===== config.mk =====
export PLATFORM = asap7
export DESIGN_NAME = iter_shift_unit
export DESIGN_NICKNAME = d
export VERILOG_FILES = /design/src/rtl/iter_shift_unit.sv
export SDC_FILE = /design/constraint.sdc
export NUM_CORES = 1
export LEC_CHECK = 0
export BUFFER_PORTS_ARGS = -buffer_cell BUFx2_ASAP7_75t_R
export CAP_MARGIN = 5
export CORE_MARGIN = 1.5
export CORE_UTILIZATION = 45
export CORNER = TC
export DETAILED_ROUTE_END_ITERATION = 16
export GPL_TIMING_DRIVEN = 0
export HOLD_SLACK_MARGIN = 10.0
export PLACE_DENSITY = 0.66
export RECOVER_POWER = 100
export SYNTH_ARGS = -nofsm -noshare
export SYNTH_HDL_FRONTEND = slang
export SYNTH_SLANG_ARGS = --single-unit

===== constraint.sdc =====
# times in ps, capacitances in fF
create_clock -name clk -period 335 [get_ports clk]
set_input_delay 33.5 -clock clk [delete_from_list [all_inputs] [get_ports clk]]
set_output_delay 33.5 -clock clk [all_outputs]
set_load 5 [all_outputs]

===== src/rtl/iter_shift_unit.sv =====
// Multi-cycle logical-left shifter: repeatedly applies a 4-bit or 1-bit shift
// step to an accumulator until the captured shift amount is exhausted.
module iter_shift_unit #(
  parameter int WIDTH = 32,
  parameter int CNT_W = 5
) (
  input  logic             clk,
  input  logic             rst_n,
  input  logic             start,
  input  logic [WIDTH-1:0] op_data,
  input  logic [CNT_W-1:0] shamt,
  output logic             busy,
  output logic             done,
  output logic [WIDTH-1:0] result
);

  typedef enum logic [1:0] {
    IDLE  = 2'd0,
    SHIFT = 2'd1,
    DONE  = 2'd2
  } state_t;

  state_t           state_q, state_d;
  logic [WIDTH-1:0] acc_q, acc_d;
  logic [CNT_W-1:0] cnt_q, cnt_d;
  logic [WIDTH-1:0] result_q, result_d;
  logic             done_q, done_d;
  logic             busy_q, busy_d;

  logic [WIDTH-1:0] step4, step1;

  assign step4 = {acc_q[WIDTH-5:0], 4'b0000};
  assign step1 = {acc_q[WIDTH-2:0], 1'b0};

  // busy/done/result are computed from the next state so they can be registered
  always_comb begin
    state_d  = state_q;
    acc_d    = acc_q;
    cnt_d    = cnt_q;
    result_d = result_q;
    done_d   = 1'b0;
    busy_d   = 1'b0;
    unique case (state_q)
      IDLE: begin
        if (start) begin
          acc_d = op_data;
          cnt_d = shamt;
          if (shamt == '0) begin
            state_d  = DONE;
            done_d   = 1'b1;
            result_d = op_data;
          end else begin
            state_d = SHIFT;
            busy_d  = 1'b1;
          end
        end
      end
      SHIFT: begin
        if (cnt_q >= CNT_W'(4)) begin
          acc_d = step4;
          cnt_d = cnt_q - CNT_W'(4);
        end else begin
          acc_d = step1;
          cnt_d = cnt_q - CNT_W'(1);
        end
        if (cnt_d == '0) begin
          state_d  = DONE;
          done_d   = 1'b1;
          result_d = acc_d;
        end else begin
          busy_d = 1'b1;
        end
      end
      DONE: begin
        state_d = IDLE;
      end
      default: begin
        state_d = IDLE;
      end
    endcase
  end

  always_ff @(posedge clk or negedge rst_n) begin
    if (!rst_n) begin
      state_q  <= IDLE;
      acc_q    <= '0;
      cnt_q    <= '0;
      result_q <= '0;
      done_q   <= 1'b0;
      busy_q   <= 1'b0;
    end else begin
      state_q  <= state_d;
      acc_q    <= acc_d;
      cnt_q    <= cnt_d;
      result_q <= result_d;
      done_q   <= done_d;
      busy_q   <= busy_d;
    end
  end

  assign busy   = busy_q;
  assign done   = done_q;
  assign result = result_q;

endmodule

===== asap7_excerpts/config.mk =====
# From asap7/config.mk (excerpt)
# The design's config.mk overrides what is set with ?=.
export DONT_USE_CELLS          = *x1p*_ASAP7* *xp*_ASAP7*
export DONT_USE_CELLS          += SDF* ICG*
export PLACE_DENSITY ?= 0.60
export MIN_ROUTING_LAYER       ?= M2
export MIN_CLK_ROUTING_LAYER   ?= M4
export MAX_ROUTING_LAYER       ?= M7

===== asap7_excerpts/tech.lef =====
# From asap7/lef/asap7_tech_1x_201209.lef (excerpt)
LAYER M1
  TYPE ROUTING ;
  DIRECTION VERTICAL ;
  PITCH 0.036 ;
  WIDTH 0.018 ;
END M1
LAYER M2
  TYPE ROUTING ;
  DIRECTION HORIZONTAL ;
  WIDTH 0.018 ;
  PITCH 0.045 0.036 ;
END M2
LAYER M3
  TYPE ROUTING ;
  DIRECTION VERTICAL ;
  PITCH 0.036 ;
  WIDTH 0.018 ;
END M3
LAYER M4
  TYPE ROUTING ;
  DIRECTION HORIZONTAL ;
  PITCH 0.048 ;
  WIDTH 0.024 ;
END M4
LAYER M5
  TYPE ROUTING ;
  DIRECTION VERTICAL ;
  PITCH 0.048 ;
  WIDTH 0.024 ;
END M5
LAYER M6
  TYPE ROUTING ;
  DIRECTION HORIZONTAL ;
  PITCH 0.064 ;
  WIDTH 0.032 ;
END M6
LAYER M7
  TYPE ROUTING ;
  DIRECTION VERTICAL ;
  PITCH 0.064 ;
  WIDTH 0.032 ;
  TYPE ROUTING ;
  DIRECTION VERTICAL ;
END M7
# From asap7/lef/asap7sc7p5t_28_R_1x_220121a.lef (excerpt)
SITE asap7sc7p5t
  CLASS CORE ;
  SIZE 0.054 BY 0.270 ;
END asap7sc7p5t

===== asap7_excerpts/setRC.tcl =====
# From asap7/setRC.tcl (excerpt)
# Resistance in kohm and capacitance in fF, per um of wire. Final timing uses extracted values instead.
set_layer_rc -layer M2 -resistance 4.62311E-02 -capacitance 1.84542E-01
set_layer_rc -layer M3 -resistance 3.63251E-02 -capacitance 1.53955E-01
set_layer_rc -layer M4 -resistance 2.03083E-02 -capacitance 1.89434E-01
set_layer_rc -layer M5 -resistance 1.93005E-02 -capacitance 1.71593E-01
set_layer_rc -layer M6 -resistance 1.18619E-02 -capacitance 1.76146E-01
set_layer_rc -layer M7 -resistance 1.25311E-02 -capacitance 1.47030E-01
set_wire_rc -signal -resistance 3.23151E-02 -capacitance 1.73323E-01
set_wire_rc -clock -resistance 5.13971E-02 -capacitance 1.44549E-01

===== asap7_excerpts/cells.lib =====
/* Excerpt of the cell library that the flow read, with its values unchanged. Cells: for some kinds
   of gate, the type with the most total area after synthesis of the first run. It also covers part
   of the worst setup path after synthesis of the first run. Some of that path's arcs have their
   delay table, in full. Units and nominal conditions, the same in each file, are given once.
   Everything else is left out. */
/* asap7/lib/NLDM/asap7sc7p5t_INVBUF_RVT_TT_nldm_220122.lib.gz */
library (asap7sc7p5t_INVBUF_RVT_TT_nldm_211120) {
  delay_model : table_lookup;
  capacitive_load_unit (1,ff);
  leakage_power_unit : "1pW";
  time_unit : "1ps";
  voltage_unit : "1V";
  input_threshold_pct_fall : 50;
  input_threshold_pct_rise : 50;
  nom_temperature : 25;
  nom_voltage : 0.7;
  output_threshold_pct_fall : 50;
  output_threshold_pct_rise : 50;
  slew_lower_threshold_pct_fall : 10;
  slew_lower_threshold_pct_rise : 10;
  slew_upper_threshold_pct_fall : 90;
  slew_upper_threshold_pct_rise : 90;
  operating_conditions (PVT_0P7V_25C) {
    process : 1;
    temperature : 25;
    voltage : 0.7;
  }
  lu_table_template (delay_template_7x7_x1) {
    variable_1 : input_net_transition;
    variable_2 : total_output_net_capacitance;
  }
  cell (BUFx3_ASAP7_75t_R) {
    area : 0.08748;
    pin (Y) {
      direction : output;
      function : "A";
      timing () {
        related_pin : "A";
        timing_sense : positive_unate;
        timing_type : combinational;
        cell_rise (delay_template_7x7_x1) {
          index_1 ("5, 10, 20, 40, 80, 160, 320");
          index_2 ("1.44, 2.88, 5.76, 11.52, 23.04, 46.08, 92.16");
          values ( \
            "15.3359, 17.743, 21.9643, 29.8402, 45.2127, 75.7325, 136.685", \
            "17.108, 19.5031, 23.7218, 31.6066, 46.9681, 77.5072, 138.462", \
            "20.3993, 22.7706, 26.961, 34.7612, 50.1283, 80.6707, 141.619", \
            "25.6271, 28.069, 32.3295, 40.228, 55.5787, 85.9752, 146.954", \
            "32.6833, 35.2581, 39.5581, 47.4627, 62.842, 93.3083, 154.336", \
            "41.9449, 44.8229, 49.3642, 57.2867, 72.6131, 103.187, 164.469", \
            "53.6869, 56.99, 62.0785, 70.2437, 85.4655, 115.86, 176.886" \
          );
        }
      }
    }
    pin (A) {
      direction : input;
      capacitance : 0.62959;
    }
  }
  cell (INVx1_ASAP7_75t_R) {
    area : 0.04374;
    pin (Y) {
      direction : output;
      function : "!A";
      timing () {
        related_pin : "A";
        timing_sense : negative_unate;
        timing_type : combinational;
        cell_rise (delay_template_7x7_x1) {
          index_1 ("5, 10, 20, 40, 80, 160, 320");
          index_2 ("0.72, 1.44, 2.88, 5.76, 11.52, 23.04, 46.08");
          values ( \
            "6.90715, 9.84125, 15.5755, 26.9756, 49.6911, 95.0852, 185.841", \
            "8.69936, 11.6159, 17.3129, 28.738, 51.4415, 96.774, 187.526", \
            "11.5932, 15.2686, 21.1646, 32.4575, 55.0418, 100.506, 191.151", \
            "15.6899, 20.6986, 28.2361, 39.9619, 62.513, 107.798, 198.791", \
            "21.0838, 28.1233, 38.7407, 54.3196, 77.9532, 123.03, 213.516", \
            "28.5652, 38.3047, 53.061, 74.7708, 106.1, 154.007, 243.749", \
            "38.8422, 52.0426, 72.259, 102.852, 146.785, 210.057, 305.864" \
          );
        }
      }
    }
    pin (A) {
      direction : input;
      capacitance : 0.619928;
    }
  }
}
/* asap7/lib/NLDM/asap7sc7p5t_OA_RVT_TT_nldm_211120.lib.gz */
library (asap7sc7p5t_OA_RVT_TT_nldm_211120) {
  cell (OA21x2_ASAP7_75t_R) {
    area : 0.10206;
    leakage_power () {
      value : 177.822;
    }
    pin (Y) {
      direction : output;
      function : "(A1 * B) + (A2 * B)";
    }
    pin (A1) {
      direction : input;
      capacitance : 0.554684;
    }
    pin (A2) {
      direction : input;
      capacitance : 0.584891;
    }
    pin (B) {
      direction : input;
      capacitance : 0.572654;
    }
  }
}
/* asap7/lib/NLDM/asap7sc7p5t_SEQ_RVT_TT_nldm_220123.lib */
library (asap7sc7p5t_SEQ_RVT_TT_nldm_220123) {
  cell (DFFASRHQNx1_ASAP7_75t_R) {
    area : 0.37908;
    leakage_power () {
      value : 288.555;
    }
    pin (QN) {
      direction : output;
      function : "IQN";
    }
    pin (CLK) {
      direction : input;
      capacitance : 0.462899;
    }
    pin (D) {
      direction : input;
      capacitance : 0.561679;
    }
    pin (RESETN) {
      direction : input;
      capacitance : 0.73979;
    }
    pin (SETN) {
      direction : input;
      capacitance : 1.07945;
    }
    ff (IQN,IQNN) {
      clear : "!SETN";
      clocked_on : "CLK";
      next_state : "!D";
      preset : "!RESETN";
    }
  }
}
/* asap7/lib/NLDM/asap7sc7p5t_SIMPLE_RVT_TT_nldm_211120.lib.gz */
library (asap7sc7p5t_SIMPLE_RVT_TT_nldm_211120) {
  lu_table_template (delay_template_7x7_x1) {
    variable_1 : input_net_transition;
    variable_2 : total_output_net_capacitance;
  }
  cell (NAND2x1_ASAP7_75t_R) {
    area : 0.08748;
    leakage_power () {
      value : 91.2355;
    }
    pin (Y) {
      direction : output;
      function : "(!A) + (!B)";
    }
    pin (A) {
      direction : input;
      capacitance : 0.990183;
    }
    pin (B) {
      direction : input;
      capacitance : 0.990331;
    }
  }
  cell (OR3x1_ASAP7_75t_R) {
    area : 0.08748;
    pin (Y) {
      direction : output;
      function : "(A) + (B) + (C)";
      timing () {
        related_pin : "B";
        timing_sense : positive_unate;
        timing_type : combinational;
        cell_rise (delay_template_7x7_x1) {
          index_1 ("5, 10, 20, 40, 80, 160, 320");
          index_2 ("0.72, 1.44, 2.88, 5.76, 11.52, 23.04, 46.08");
          values ( \
            "13.835, 16.9088, 22.7416, 34.1775, 56.9089, 102.297, 192.989", \
            "15.564, 18.6326, 24.4727, 35.9151, 58.6513, 104.04, 194.734", \
            "18.5964, 21.6863, 27.5411, 39.0138, 61.7936, 107.149, 197.887", \
            "22.7478, 25.8686, 31.7771, 43.2836, 66.0511, 111.463, 202.177", \
            "28.2969, 31.4438, 37.3344, 48.8049, 71.7245, 117.19, 207.858", \
            "35.3496, 38.7073, 44.6286, 56.1119, 78.9543, 124.601, 215.412", \
            "43.5154, 47.1063, 53.3978, 64.7669, 87.5583, 133.073, 224.447" \
          );
        }
      }
    }
    pin (A) {
      direction : input;
      capacitance : 0.591509;
    }
    pin (B) {
      direction : input;
      capacitance : 0.553062;
    }
    pin (C) {
      direction : input;
      capacitance : 0.553348;
    }
  }
}

* Word level (Yosys, flattened, before mapping)
Cells that the tools add are included.
Operators by class: reductions and logical operators 7, mux-type cells 23, $lt $le $gt $ge 1, equal/unequal tests 4, add/subtract/negate cells 2
Operator list (number):
- 32-bit two-way mux | 4
- 32-bit one-hot mux with 2 select lines | 1
- 31-bit one-hot mux with 2 select lines | 1
- 31-bit two-way mux | 1
- 5-bit two-way mux | 3
- 5-bit zero test | 2
- 5-bit one-hot mux with 2 select lines | 1
- 1-bit two-way mux | 6
- 2-bit two-way mux | 3
- 2-bit inequality test, second input constant | 3
- 5-bit by 3-bit >= comparator with 1-bit output, second input constant | 1
- 5-bit by 1-bit subtractor with 5-bit output, second input constant | 1
- 5-bit by 3-bit subtractor with 5-bit output, second input constant | 1
- 1-bit one-hot mux with 2 select lines | 2
- 2-bit one-hot mux with 2 select lines | 1
- 2-bit AND reduction | 2
- 4-bit AND reduction | 1
- 2-bit by 1-bit equality test with 1-bit output, second input constant | 1
- 2-bit zero test | 1
- 2-bit nonzero test | 1
Storage, ports and cells: bits of input ports 40, register bits after elaboration 72, output and inout port bits 34, word-level logic and storage cells 43

* Logic depth before layout (Yosys ltp)
Gate-level depths: netlist of the first run.
depth in word-level cells 6, depth in mapped cells 7, mapped depth without buffers 5

* Worst setup path before layout of the first run
No wires, ideal clock.
path kind flip-flop to flip-flop, from register state_q[0], to register result_q[11], in the netlist result[11], required time 316.1 ps, period minus slack after synthesis 251.4 ps, buffers on the path 1, setup time 18.9 ps, cell stages (with the launch flop) 6, path slack 83.6 ps, arrival time 232.5 ps, path through DFFASRHQNx1 -> INVx1 -> AND4x2 -> BUFx3 -> OR3x1 -> OA21x2
Between the ends: cells in the longest elaborated chain, start to end 3, elaborated cells between the ends (all ways) 8, those cells by class 4 x eq/ne; 1 x mux; 3 x reduce/logical
Ends and longest elaborated chain:
- start: declaration | line 23 | state_t state_q, state_d;
- start signal: assignment | line 92 | state_q <= state_d;
- 2-bit by 1-bit equality test with 1-bit output or 2-bit zero test (tied branches) | line 43 | unique case (state_q)
- 2-bit inequality test (no source line) or 2-bit nonzero test (tied branches)
- 4-bit AND reduction (no source line)
- end signal: assignment | line 95 | result_q <= result_d;
- end: declaration | line 26 | logic [WIDTH-1:0] result_q, result_d;
Several ways; a longest one is shown, not always the timed one. A chain may end at the register's enable or synchronous reset.

* Worst setup path in the final report of the first run
from register state_q[0], to register result_q[1], in the netlist result[1]
The elaborated chain is that of the path after synthesis.

* The excerpt's cells in the synthesized netlist of the first run
Instances and area:
- DFFASRHQNx1 | number 72, total area 27.294 µm²
- OA21x2 | number 64, total area 6.532 µm²
- NAND2x1 | number 65, total area 5.686 µm²
- INVx1 | number 73, total area 3.193 µm²
- OR3x1 | number 32, total area 2.799 µm²
- BUFx3 | number 9, total area 0.787 µm²
- types not in the excerpt (23) | number 116, total area 13.355 µm²
- total | number 431, total area 59.647 µm²

* Slew, load and delay along the worst setup path after synthesis of the first run
No wires, ideal clock.
Start of the path: path kind flip-flop to flip-flop, clock arrival at the launching flip-flop 0.0 ps
Arc by arc:
- DFFASRHQNx1 | pins CLK->QN, edges rise->fall, input slew 0.0 ps, fanout 6, output load 3.84 fF, cell delay 70.0 ps, output arrival 70.0 ps
- INVx1 | pins A->Y, edges fall->rise, input slew 44.3 ps, fanout 9, output load 5.60 fF, cell delay 40.8 ps, output arrival 110.8 ps
- AND4x2 | pins B->Y, edges rise->rise, input slew 56.0 ps, fanout 5, output load 4.29 fF, cell delay 53.9 ps, output arrival 164.7 ps
- BUFx3 | pins A->Y, edges rise->rise, input slew 30.1 ps, fanout 10, output load 5.42 fF, cell delay 29.2 ps, output arrival 193.9 ps
- OR3x1 | pins B->Y, edges rise->rise, input slew 20.4 ps, fanout 1, output load 0.57 fF, cell delay 18.1 ps, output arrival 211.9 ps
- OA21x2 | pins B->Y, edges rise->rise, input slew 9.5 ps, fanout 1, output load 0.56 fF, cell delay 20.6 ps, output arrival 232.5 ps
At the end point: arrival time 232.5 ps, required time 316.1 ps, path slack 83.6 ps

==> results of run 1 <==
power groups by stage:
stage | combinational (mW) | clock, mW | sequential [mW]
6_report | 1.12 | 0.190 | 0.553
5_1_grt | 1.17 | 0.201 | 0.561
4_1_cts | 1.13 | 0.194 | 0.554
3_5_place_dp | 1.12 | 0 | 0.562
3_3_place_gp | 1.11 | 0 | 0.561
2_1_floorplan | 0.943 | 0 | 0.550
worst min path at each step:
stage,from,to,slack [ps],depth (start not counted)
6_report,start,acc_q[0],13,3
5_1_grt,start,acc_q[0],10,3
3_3_place_gp,result[0],result[0],57,1
3_5_place_dp,result[0],result[0],57,1
4_1_cts,op_data[1],acc_q[1],11,3
2_1_floorplan,rst_n,acc_q[0],12,0
state kept, by name, summed over array words and instances (netlist names):
signal	cells
cnt_q	5
result	32
done	1
busy	1
state_q	2
acc_q	31
area by class of cell:
type / instances / area [sq um] / area share
Timing Repair Buffer: 91 / 6.63 / 0.0902
Sequential cell: 72 / 27.3 / 0.371
Tap cell: 84 / 2.45 / 0.0333
Multi-Input combinational cell: 250 / 25.9 / 0.352
Clock inverter: 1 / 0.0875 / 0.00119
Buffer: 34 / 2.96 / 0.0402
Tie cell: 72 / 3.15 / 0.0428
Clock buffer: 15 / 1.87 / 0.0254
Inverter: 74 / 3.24 / 0.0440
synthesized netlist by cell type (all sizes together):
cell       number
OA211          30
DFFASRHQN      72
AO221           1
AO21            1
OR5             1
OAI22           1
OA222           1
NAND2          65
OR3            32
AOI21           1
AO32            5
AND2            3
NAND3           2
XOR2            1
BUF            34
INV            74
AND3            4
NOR2            3
AO22           31
TIEHI           1
OAI21           2
AND4            2
OA21           64
worst min-delay path: stages:
cell and delay, ps:
BUFx2_ASAP7_75t_R 19, OA21x2_ASAP7_75t_R 29, OAI21x1_ASAP7_75t_R 11
what timing repair did:
action	4_1_cts	5_1_grt
setup buffers	0	0
endpoints found under the hold margin	7	46
hold buffers	6	11
logic make-up after synthesis:
kind of cell / synth area share
flip-flops: 0.458
buffers and inverters: 0.108
XOR/XNOR: 0.00293
other: 0.000733
AND/OR/NAND/NOR: 0.170
AO/OA/AOI/OAI: 0.261
through the flow:
step                area, sq um  utilization  total power [mW]  setup slack, ps
floorplan                  62.8            -              1.49             83.6
global placement           70.5        0.543              1.67             51.8
detailed placement         70.5        0.543              1.68             47.7
CTS                        72.9        0.562              1.87             43.3
global route               73.6        0.567              1.93             22.6
finish                     73.6        0.567              1.86             28.8
routing by layer:
metal  vias up  part of all wire  GRT usage  wire length [um]
M1        1719                 -          -                 -
M2        2601              0.39      0.187               543
M3         297              0.48      0.154               658
M4          49             0.093     0.0229               129
M5           0             0.037     0.0300                51
M6           0                 0          0                 0
M7           -                 0          0                 0
==> results.rst, run 1 <==
.. list-table::
   :header-rows: 1

   * - Metric
     - Value
   * - Setup Crit Path Kind
     - flip-flop to flip-flop
   * - DRC viols
     - 0
   * - Initial DRC count
     - around 140
   * - Number of nets with antenna violations after routing
     - 0
   * - Portion of the post-synthesis area used by sequential elements
     - 0.458
   * - Fin. Hold Viols
     - 0
   * - Cell Count, Final, Fillers Out
     - a little under 700
   * - Worst Setup EP
     - result[1]
   * - Commonest cells after routing, fill and taps aside
     - 115 x BUFx2_ASAP7_75t_R, 74 x INVx1_ASAP7_75t_R, 72 x DFFASRHQNx1_ASAP7_75t_R, 72 x TIEHIx1_ASAP7_75t_R, 65 x NAND2x1_ASAP7_75t_R
   * - Number of different library cells in the post-synthesis netlist
     - 29
   * - Initial core utilization
     - 0.459
   * - Sequential group share of total power
     - 0.297
   * - Crit path buf inv count
     - 2
   * - Worst slew pin tran
     - between 150 and 200 ps
   * - Final number of setup-violating endpoints
     - 0
   * - # placed instances
     - approximately 660
   * - Worst setup path start
     - state_q[0]
   * - Via density per instance
     - 6.73
   * - Worst clock skew on the final layout
     - about 3.4 ps
   * - Final clock period utilization by the worst path
     - 0.914
   * - DPL Wire Length
     - 981 um
   * - Final Critical Period
     - 306 ps
   * - Count of mapped cells out of synthesis
     - 431
   * - Largest vdd supply drop
     - slightly below 6000 uV
   * - Cell area after synthesis
     - between 50 and 60 sq um
   * - Die height
     - ~15 um
   * - Area share of the leading cell type in the synthesized netlist
     - 0.458
   * - Yosys warning count
     - 1
   * - All-Layer GR Usage
     - 0.0804
   * - Total count of max-transition violations in the final report
     - 0
   * - H-tree depth
     - 3
   * - Worst-skew pair later-pin latency
     - 63 ps
   * - Overall via count from detail_route
     - between 4000 and 5000
   * - Register-to-Register Setup Slack
     - between 20 and 30 ps
   * - FP Rows
     - 42
   * - Port-buffer cells
     - 73
   * - Avg Inst Size Synth
     - approximately 0.14 sq um
   * - Worst Hold Class
     - input port to flip-flop
   * - Highest cell delay on the worst timing path
     - 81 ps
   * - FF-to-FF Start
     - state_q[0]
   * - Ranking of synthesized cells by area
     - DFFASRHQNx1_ASAP7_75t_R 46%, OA21x2_ASAP7_75t_R 11%, NAND2x1_ASAP7_75t_R 9.5%
   * - Comb pwr share
     - 0.601
   * - Buffer cell driving the clock tree root
     - BUFx4_ASAP7_75t_R
   * - Fin Hold WS
     - 13.5 ps
   * - Endpoint type of the worst setup path
     - flip-flop
   * - Leading cell type in the layout, fill and taps excluded
     - BUFx2_ASAP7_75t_R
   * - Leak pwr
     - between 40 and 50 nW
   * - Worst-case headroom to the max-slew limit
     - 0.444
   * - Cell count along the critical path
     - 5
   * - Fraction of power consumed by the clock network
     - 0.102
   * - Count of cells along the worst register-to-register path
     - 5
   * - Net load switching power
     - 744 uW
   * - Global-route wire length before repair
     - 2.17 mm
   * - Outcome
     - finished clean
   * - Area inside the core boundary
     - 130 sq um
   * - Area added between synthesis and finish
     - 23.3%
   * - Filler cells
     - around 730
   * - Family with the most delay on the worst path
     - simple AND/OR/NAND/NOR gates
   * - Power density over the cells
     - 25300 mW/mm^2
   * - DR WL/cell
     - between 1.5 and 2 um
   * - Critical path data arrival time
     - about 360 ps
   * - Total Nets Final
     - 644
   * - Number of diodes added for antenna fixing
     - 0
   * - Total internal power
     - about 1.1 mW
   * - Number of violations of the max-capacitance limit
     - 0
   * - Maximum clock insertion buffer count
     - 2
   * - Maximum operating frequency
     - 3.27 GHz
   * - Number of buffers added by the clock tree synthesis step
     - 9
   * - Clock tree from TritonCTS
     - built
   * - Number of global-route vias before repair
     - 4276
   * - Cell with the largest stage delay on the worst path
     - DFFASRHQNx1_ASAP7_75t_R
   * - # clock sinks
     - 72
   * - Final Wtd Congestion
     - 0.537
   * - First-pass detailed-route iteration total
     - 4
   * - Largest driver fanout on the critical path
     - 10
   * - Most area-hungry cell type in the Yosys netlist
     - DFFASRHQNx1_ASAP7_75t_R
   * - TNS Setup
     - 0 ps
   * - Final wirelength
     - ~1.4 mm
   * - Area of the die
     - ~210 sq um
   * - Total grt overflow
     - 0
   * - Switching fraction of total power
     - 0.399
   * - Count of state elements after synthesis
     - between 70 and 80
   * - I/O pin count
     - between 70 and 80
   * - RSZ-0062 raised after global routing
     - no
   * - Reg-to-reg endpoint
     - result[1]
   * - Total of cells resized after clock tree synthesis
     - 0
   * - Horiz. Die Dim
     - between 10 and 15 um
   * - Largest net degree at the start of global routing
     - 73
   * - Worst EP required
     - 393 ps
   * - Clock transition at path regs
     - around 22 ps
   * - Kind of start point of the critical path
     - flip-flop
   * - Critical path, cell by cell
     - INVx1 -> AND4x1 -> NOR2x2 -> BUFx2 -> OA21x2
   * - Share of cells above drive strength 1
     - 0.396
Power figures use the tool's default switching activity.
==> run 2, diff against run 1 <==
--- a/config.mk
+++ b/config.mk
@@ -7,6 +7,7 @@
 export LEC_CHECK = 0
 export BUFFER_PORTS_ARGS = -buffer_cell BUFx2_ASAP7_75t_R
 export CAP_MARGIN = 5
+export CORE_ASPECT_RATIO = 1.5
 export CORE_MARGIN = 1.5
 export CORE_UTILIZATION = 45
 export CORNER = TC
==> results.rst, run 2 (synthesis gave the netlist of run 1 again) <==
.. list-table::
   :header-rows: 1

   * - Metric
     - Value
   * - Outcome
     - finished clean
   * - Number of diodes added for antenna fixing
     - 0 (unchanged)
   * - FP Rows
     - 51 (+21%)
   * - Critical path, cell by cell
     - INVx1 -> AND4x1 -> NOR2x2 -> BUFx2 -> OA21x2
   * - Worst EP required
     - 393 ps (about the same)
   * - Number of violations of the max-capacitance limit
     - 0 (unchanged)
   * - Fin. Hold Viols
     - 0 (unchanged)
   * - Worst clock skew on the final layout
     - 4.51 ps (+1.10 ps)
   * - Largest vdd supply drop
     - 5580 uV (-6.3%)
   * - Fin Hold WS
     - 11.0 ps (-2.50 ps)
   * - Final wirelength
     - 1.45 mm (+4.7%)
   * - DR WL/cell
     - 2.04 um (+2.2%)
   * - Largest net degree at the start of global routing
     - 29 (-60%)
   * - Horiz. Die Dim
     - 12.4 um (-15%)
   * - Kind of start point of the critical path
     - flip-flop
   * - Number of buffers added by the clock tree synthesis step
     - 9 (unchanged)
   * - Total of cells resized after clock tree synthesis
     - 0 (unchanged)
   * - Endpoint type of the worst setup path
     - flip-flop
   * - Area added between synthesis and finish
     - 24.2%
   * - Worst-skew pair later-pin latency
     - 64 ps (about the same)
   * - Share of cells above drive strength 1
     - 0.395 (-0.000994)
   * - Port-buffer cells
     - 73 (unchanged)
   * - Largest driver fanout on the critical path
     - 10 (unchanged)
   * - Maximum clock insertion buffer count
     - 2 (unchanged)
   * - Worst-case headroom to the max-slew limit
     - 0.603 (+0.159)
   * - Number of nets with antenna violations after routing
     - 0 (unchanged)
   * - Final number of setup-violating endpoints
     - 0 (unchanged)
   * - Buffer cell driving the clock tree root
     - BUFx4_ASAP7_75t_R
   * - Highest cell delay on the worst timing path
     - 83 ps (+2 ps)
   * - Number of global-route vias before repair
     - 4405 (+3.0%)
   * - All-Layer GR Usage
     - 0.0830 (+0.00255)
   * - Setup Crit Path Kind
     - flip-flop to flip-flop
   * - Cell with the largest stage delay on the worst path
     - DFFASRHQNx1_ASAP7_75t_R
   * - TNS Setup
     - 0 ps (unchanged)
   * - DPL Wire Length
     - 1.06 mm (+7.7%)
   * - Overall via count from detail_route
     - 4663 (-0.064%)
   * - Final Wtd Congestion
     - 0.549 (+2.4%)
   * - Final Critical Period
     - 312 ps (+5.65 ps)
   * - Worst Hold Class
     - input port to flip-flop
   * - Global-route wire length before repair
     - 2.26 mm (+4.3%)
   * - Worst slew pin tran
     - 127 ps (-51.0 ps)
   * - I/O pin count
     - 74 (unchanged)
   * - Maximum operating frequency
     - 3.21 GHz (-1.8%)
   * - Cell Count, Final, Fillers Out
     - 710 (+2.5%)
   * - Count of hold-fix buffers inserted at cts
     - 9 (+3)
   * - End-of-flow core utilization
     - 0.576 (+0.00906)
   * - DRC viols
     - 0 (unchanged)
   * - Post-CTS Setup Bufs
     - 0 (unchanged)
   * - Power density over the cells
     - 25300 mW/mm^2 (-0.15%)
   * - H-tree depth
     - 3 (unchanged)
   * - Total grt overflow
     - 0 (unchanged)
   * - Total Nets Final
     - 643 (-0.16%)
   * - Critical path data arrival time
     - 370 ps (+6 ps)
   * - Commonest cells after routing, fill and taps aside
     - 112 x BUFx2_ASAP7_75t_R, 74 x INVx1_ASAP7_75t_R, 72 x DFFASRHQNx1_ASAP7_75t_R, 72 x TIEHIx1_ASAP7_75t_R, 65 x NAND2x1_ASAP7_75t_R
   * - Clock transition at path regs
     - 24 ps (+2 ps)
   * - Power, Total
     - 1.87 mW (+0.52%)
   * - # placed instances
     - 679 (+3.0%)
   * - Total count of max-transition violations in the final report
     - 0 (unchanged)
   * - Area inside the core boundary
     - 129 sq um (-0.91%)
   * - Leak pwr
     - 48.1 nW (+0.40%)
   * - Initial core utilization
     - 0.464 (+0.00422)
   * - Die height
     - 17.1 um (+18%)
   * - Leading cell type in the layout, fill and taps excluded
     - BUFx2_ASAP7_75t_R
   * - Number of flip-flops under the largest register name
     - 32 (unchanged)
   * - RSZ-0062 raised after global routing
     - no
   * - Final clock period utilization by the worst path
     - 0.931 (+0.0169)
   * - # clock sinks
     - 72 (unchanged)
   * - Via density per instance
     - 6.57 (-2.5%)
   * - Initial DRC count
     - 179 (+32%)
   * - First-pass detailed-route iteration total
     - 4 (unchanged)
   * - Clock tree from TritonCTS
     - built
   * - Area of the die
     - 212 sq um (+0.68%)
run 2: cell count changes in the layout (fill, tap and decap cells not counted):
cell | previous run | this run
BUFx2_ASAP7_75t_R | 115 | 112
BUFx8_ASAP7_75t_R | 5 | 2
BUFx10_ASAP7_75t_R | 0 | 2
BUFx6f_ASAP7_75t_R | 5 | 6
INVx3_ASAP7_75t_R | 0 | 1
INVx4_ASAP7_75t_R | 1 | 2
run 2: layout make-up:
class | instances | area, sq um
Inverter | 74 | 3.24
Tie cell | 72 | 3.15
Buffer | 34 | 3.03
Sequential cell | 72 | 27.3
Clock buffer | 13 | 1.68
Fill cell | 722 | 54.6
Tap cell | 102 | 2.97
Multi-Input combinational cell | 250 | 25.9
Timing Repair Buffer | 90 | 6.56
Clock inverter | 3 | 0.248
run 2: worst paths after layout:
check                           start    endpoint  slack [ps]  depth (start not counted)
max                        state_q[0]  result[30]          23                          5
min                        op_data[0]    acc_q[0]          11                          4
max reg2reg                state_q[0]  result[30]          23                          5
min reg2reg                 result[0]   result[0]          58                          1
max in group asynchronous       rst_n   acc_q[13]         261                          4
min in group asynchronous       rst_n  result[29]          33                          4
run 2: metrics by stage:
stage	cell area (sq um)	worst slack [ps]
final	74.1	23.1
after detailed placement	71.6	44.1
after floorplan	62.8	83.6
after global routing	74.1	17.4
after global placement	71.0	48.0
after CTS	74.2	38.2
run 2: critical path, delay by kind of cell (launching register included):
| family | cells | cell delay (ps) |
|---|---|---|
| AOI/OAI and AO/OA | 1 | 28 |
| buffers and inverters | 2 | 93 |
| and+or+nand+nor | 2 | 98 |
| DFF | 1 | 83 |
run 2: layer usage:
metal	vias to the layer above	global-route usage	wire length, um
M7	-	0	0
M4	59	0.0242	119
M5	0	0.0266	52
M1	1717	-	-
M2	2610	0.166	474
M6	0	0	0
M3	277	0.184	799
run 2: power breakdown:
part,switching [mW],internal [mW]
clock,0.0937,0.0969
sequential,0.0948,0.461
combinational,0.569,0.558
==> run 3, diff against run 2 <==
--- a/config.mk
+++ b/config.mk
@@ -5,16 +5,16 @@
 export SDC_FILE = /design/constraint.sdc
 export NUM_CORES = 1
 export LEC_CHECK = 0
-export BUFFER_PORTS_ARGS = -buffer_cell BUFx2_ASAP7_75t_R
 export CAP_MARGIN = 5
 export CORE_ASPECT_RATIO = 1.5
 export CORE_MARGIN = 1.5
 export CORE_UTILIZATION = 45
 export CORNER = TC
 export DETAILED_ROUTE_END_ITERATION = 16
+export DONT_BUFFER_PORTS = 1
 export GPL_TIMING_DRIVEN = 0
 export HOLD_SLACK_MARGIN = 10.0
-export PLACE_DENSITY = 0.66
+export PLACE_DENSITY = 0.61
 export RECOVER_POWER = 100
 export SYNTH_ARGS = -nofsm -noshare
 export SYNTH_HDL_FRONTEND = slang
==> results.rst, run 3 (synthesis gave the netlist of run 1 again) <==
.. list-table::
   :header-rows: 1

   * - Metric
     - Value
   * - DRC viols
     - 0 (unchanged)
   * - Number of diodes added for antenna fixing
     - 0 (unchanged)
   * - Worst EP required
     - 381 ps (-12 ps)
   * - Fin. Hold Viols
     - 0 (unchanged)
   * - Kind of start point of the critical path
     - flip-flop
   * - Area inside the core boundary
     - 129 sq um (unchanged)
   * - Register-to-Register Setup Slack
     - 32 ps (+8 ps)
   * - Clock tree from TritonCTS
     - built
   * - Family with the most delay on the worst path
     - buffers and inverters
   * - Startpoint of the most critical hold path
     - op_data[28]
   * - Leak pwr
     - 46.2 nW (-3.8%)
   * - DPL Wire Length
     - 1.01 mm (-4.0%)
   * - First-pass detailed-route iteration total
     - 4 (unchanged)
   * - Worst-skew pair later-pin latency
     - 64 ps (about the same)
   * - Reg-to-reg endpoint
     - result[18]
   * - Area added between synthesis and finish
     - 20.4%
   * - Final Wtd Congestion
     - 0.538 (-2.0%)
   * - Initial DRC count
     - 127 (-29%)
   * - Filler cells
     - 733 (+1.5%)
   * - Cell Area, Placed
     - 65.7 sq um (-8.2%)
   * - Crit path buf inv count
     - 2 (unchanged)
   * - Initial core utilization
     - 0.464 (unchanged)
   * - Share of cells above drive strength 1
     - 0.362 (-0.0325)
   * - Worst-case headroom to the max-slew limit
     - 0.0122 (-0.591)
   * - Maximum clock insertion buffer count
     - 2 (unchanged)
   * - Count of cells along the worst register-to-register path
     - 5 (unchanged)
   * - Number of nets with antenna violations after routing
     - 0 (unchanged)
   * - Non-Filler Cell Area, Final
     - 71.8 sq um (-3.0%)
   * - Overall via count from detail_route
     - 4456 (-4.4%)
   * - Critical path, cell by cell
     - INVx1 -> AND4x1 -> BUFx2 -> OR3x1 -> OA21x2
   * - Total count of max-transition violations in the final report
     - 0 (unchanged)
   * - Critical path data arrival time
     - 350 ps (-21 ps)
   * - Worst slew pin tran
     - 316 ps (+189 ps)
   * - Number of violations of the max-capacitance limit
     - 0 (unchanged)
   * - End-of-flow core utilization
     - 0.558 (-0.0173)
   * - Largest vdd supply drop
     - 5300 uV (-5.0%)
   * - Cell with the largest stage delay on the worst path
     - DFFASRHQNx1_ASAP7_75t_R
   * - Total grt overflow
     - 0 (unchanged)
   * - Fin Hold WS
     - 11.8 ps (+0.761 ps)
   * - FP Rows
     - 51 (unchanged)
   * - Area taken by multi-input logic gates
     - 25.9 sq um (unchanged)
   * - Number of flip-flops under the largest register name
     - 32 (unchanged)
   * - Final number of setup-violating endpoints
     - 0 (unchanged)
   * - I/O pin count
     - 74 (unchanged)
   * - Combined flip-flop and latch cell area
     - 27.3 sq um (unchanged)
   * - Die height
     - 17.1 um (unchanged)
   * - Power density over the cells
     - 25300 mW/mm^2 (-0.11%)
   * - Largest net degree at the start of global routing
     - 73 (+150%)
   * - Final Critical Period
     - 303 ps (-8.38 ps)
   * - Minimum setup slack in the final design
     - 31.5 ps (+8.38 ps)
   * - Global-route wire length before repair
     - 2.19 mm (-3.3%)
   * - Total Nets Final
     - 612 (-4.8%)
   * - RSZ-0062 raised after global routing
     - no
   * - Highest cell delay on the worst timing path
     - 82 ps (about the same)
   * - Buffer cell driving the clock tree root
     - BUFx4_ASAP7_75t_R
   * - Via density per instance
     - 6.56 (about the same)
   * - Leading cell type in the layout, fill and taps excluded
     - BUFx2_ASAP7_75t_R
   * - Clock transition at path regs
     - 26 ps (+2 ps)
   * - Area of the die
     - 212 sq um (unchanged)
   * - Largest driver fanout on the critical path
     - 10 (unchanged)
   * - Hold worst-path end
     - result[28]
   * - Number of stages on the worst hold path
     - 3 (-1)
   * - Number of global-route vias before repair
     - 4234 (-3.9%)
   * - Worst clock skew on the final layout
     - 4.40 ps (-0.101 ps)
   * - Worst Hold Class
     - input port to flip-flop
   * - Worst setup slack before clock tree synthesis
     - 46.0 ps (+1.90 ps)
   * - Final clock period utilization by the worst path
     - 0.906 (-0.0250)
   * - Number of buffers added by the clock tree synthesis step
     - 9 (unchanged)
   * - H-tree depth
     - 3 (unchanged)
   * - Worst setup path start
     - state_q[0]
   * - Port-buffer cells
     - 0 (-100%)
   * - Outcome
     - finished clean
   * - # clock sinks
     - 72 (unchanged)
   * - All-Layer GR Usage
     - 0.0807 (-0.00226)
   * - Count of hold-fix buffers inserted at cts
     - 51 (+42)
   * - Commonest cells after routing, fill and taps aside
     - 80 x BUFx2_ASAP7_75t_R, 74 x INVx1_ASAP7_75t_R, 72 x DFFASRHQNx1_ASAP7_75t_R, 72 x TIEHIx1_ASAP7_75t_R, 65 x NAND2x1_ASAP7_75t_R
   * - Post-CTS Setup Bufs
     - 0 (unchanged)
   * - FF-to-FF Start
     - state_q[0]
   * - Setup Crit Path Kind
     - flip-flop to flip-flop
   * - TNS Setup
     - 0 ps (unchanged)
   * - Horiz. Die Dim
     - 12.4 um (unchanged)
   * - DR WL/cell
     - 2.09 um (+2.4%)
   * - Endpoint type of the worst setup path
     - flip-flop
   * - Maximum operating frequency
     - 3.30 GHz (+2.8%)
   * - Final wirelength
     - 1.42 mm (-2.1%)
[run 3: worst max-delay path by stage]
stage,end,slack [ps],depth (start not counted)
finish,result[18],32,5
global route,result[18],18,5
CTS,acc_q[27],41,5
detailed placement,acc_q[27],46,5
global placement,acc_q[27],47,5
floorplan,result[11],84,5
[run 3: routing by layer]
| layer | wire length (um) | track usage | share of wire | vias to the layer above |
|---|---|---|---|---|
| M3 | 757 | 0.177 | 0.53 | 256 |
| M1 | - | - | - | 1655 |
| M4 | 122 | 0.0251 | 0.086 | 49 |
| M5 | 51 | 0.0242 | 0.036 | 0 |
| M7 | 0 | 0 | 0 | - |
| M6 | 0 | 0 | 0 | 0 |
| M2 | 486 | 0.165 | 0.34 | 2496 |
[run 3: metrics by stage]
stage,total power [mW],std cells
finish,1.81,679
global route,1.88,679
CTS,1.82,671
detailed placement,1.61,604
global placement,1.60,604
floorplan,1.49,502
[run 3: worst min-delay path, delay by kind of cell]
kind / cells / cell delay, ps
compound gates: 2 / 46
buf+inv: 1 / 15
[run 3: final cells by class]
type,count,area share
Multi-Input combinational cell,250,0.360
Clock inverter,3,0.00345
Tie cell,72,0.0438
Sequential cell,72,0.380
Buffer,34,0.0432
Clock buffer,13,0.0223
Timing Repair Buffer,59,0.0603
Inverter,74,0.0451
Tap cell,102,0.0414
[run 3: power breakdown]
group	leakage, nW	internal, mW	switching [mW]
Sequential	13.0	0.461	0.0945
Clock	2.34	0.0924	0.0933
Combinational	30.9	0.520	0.553
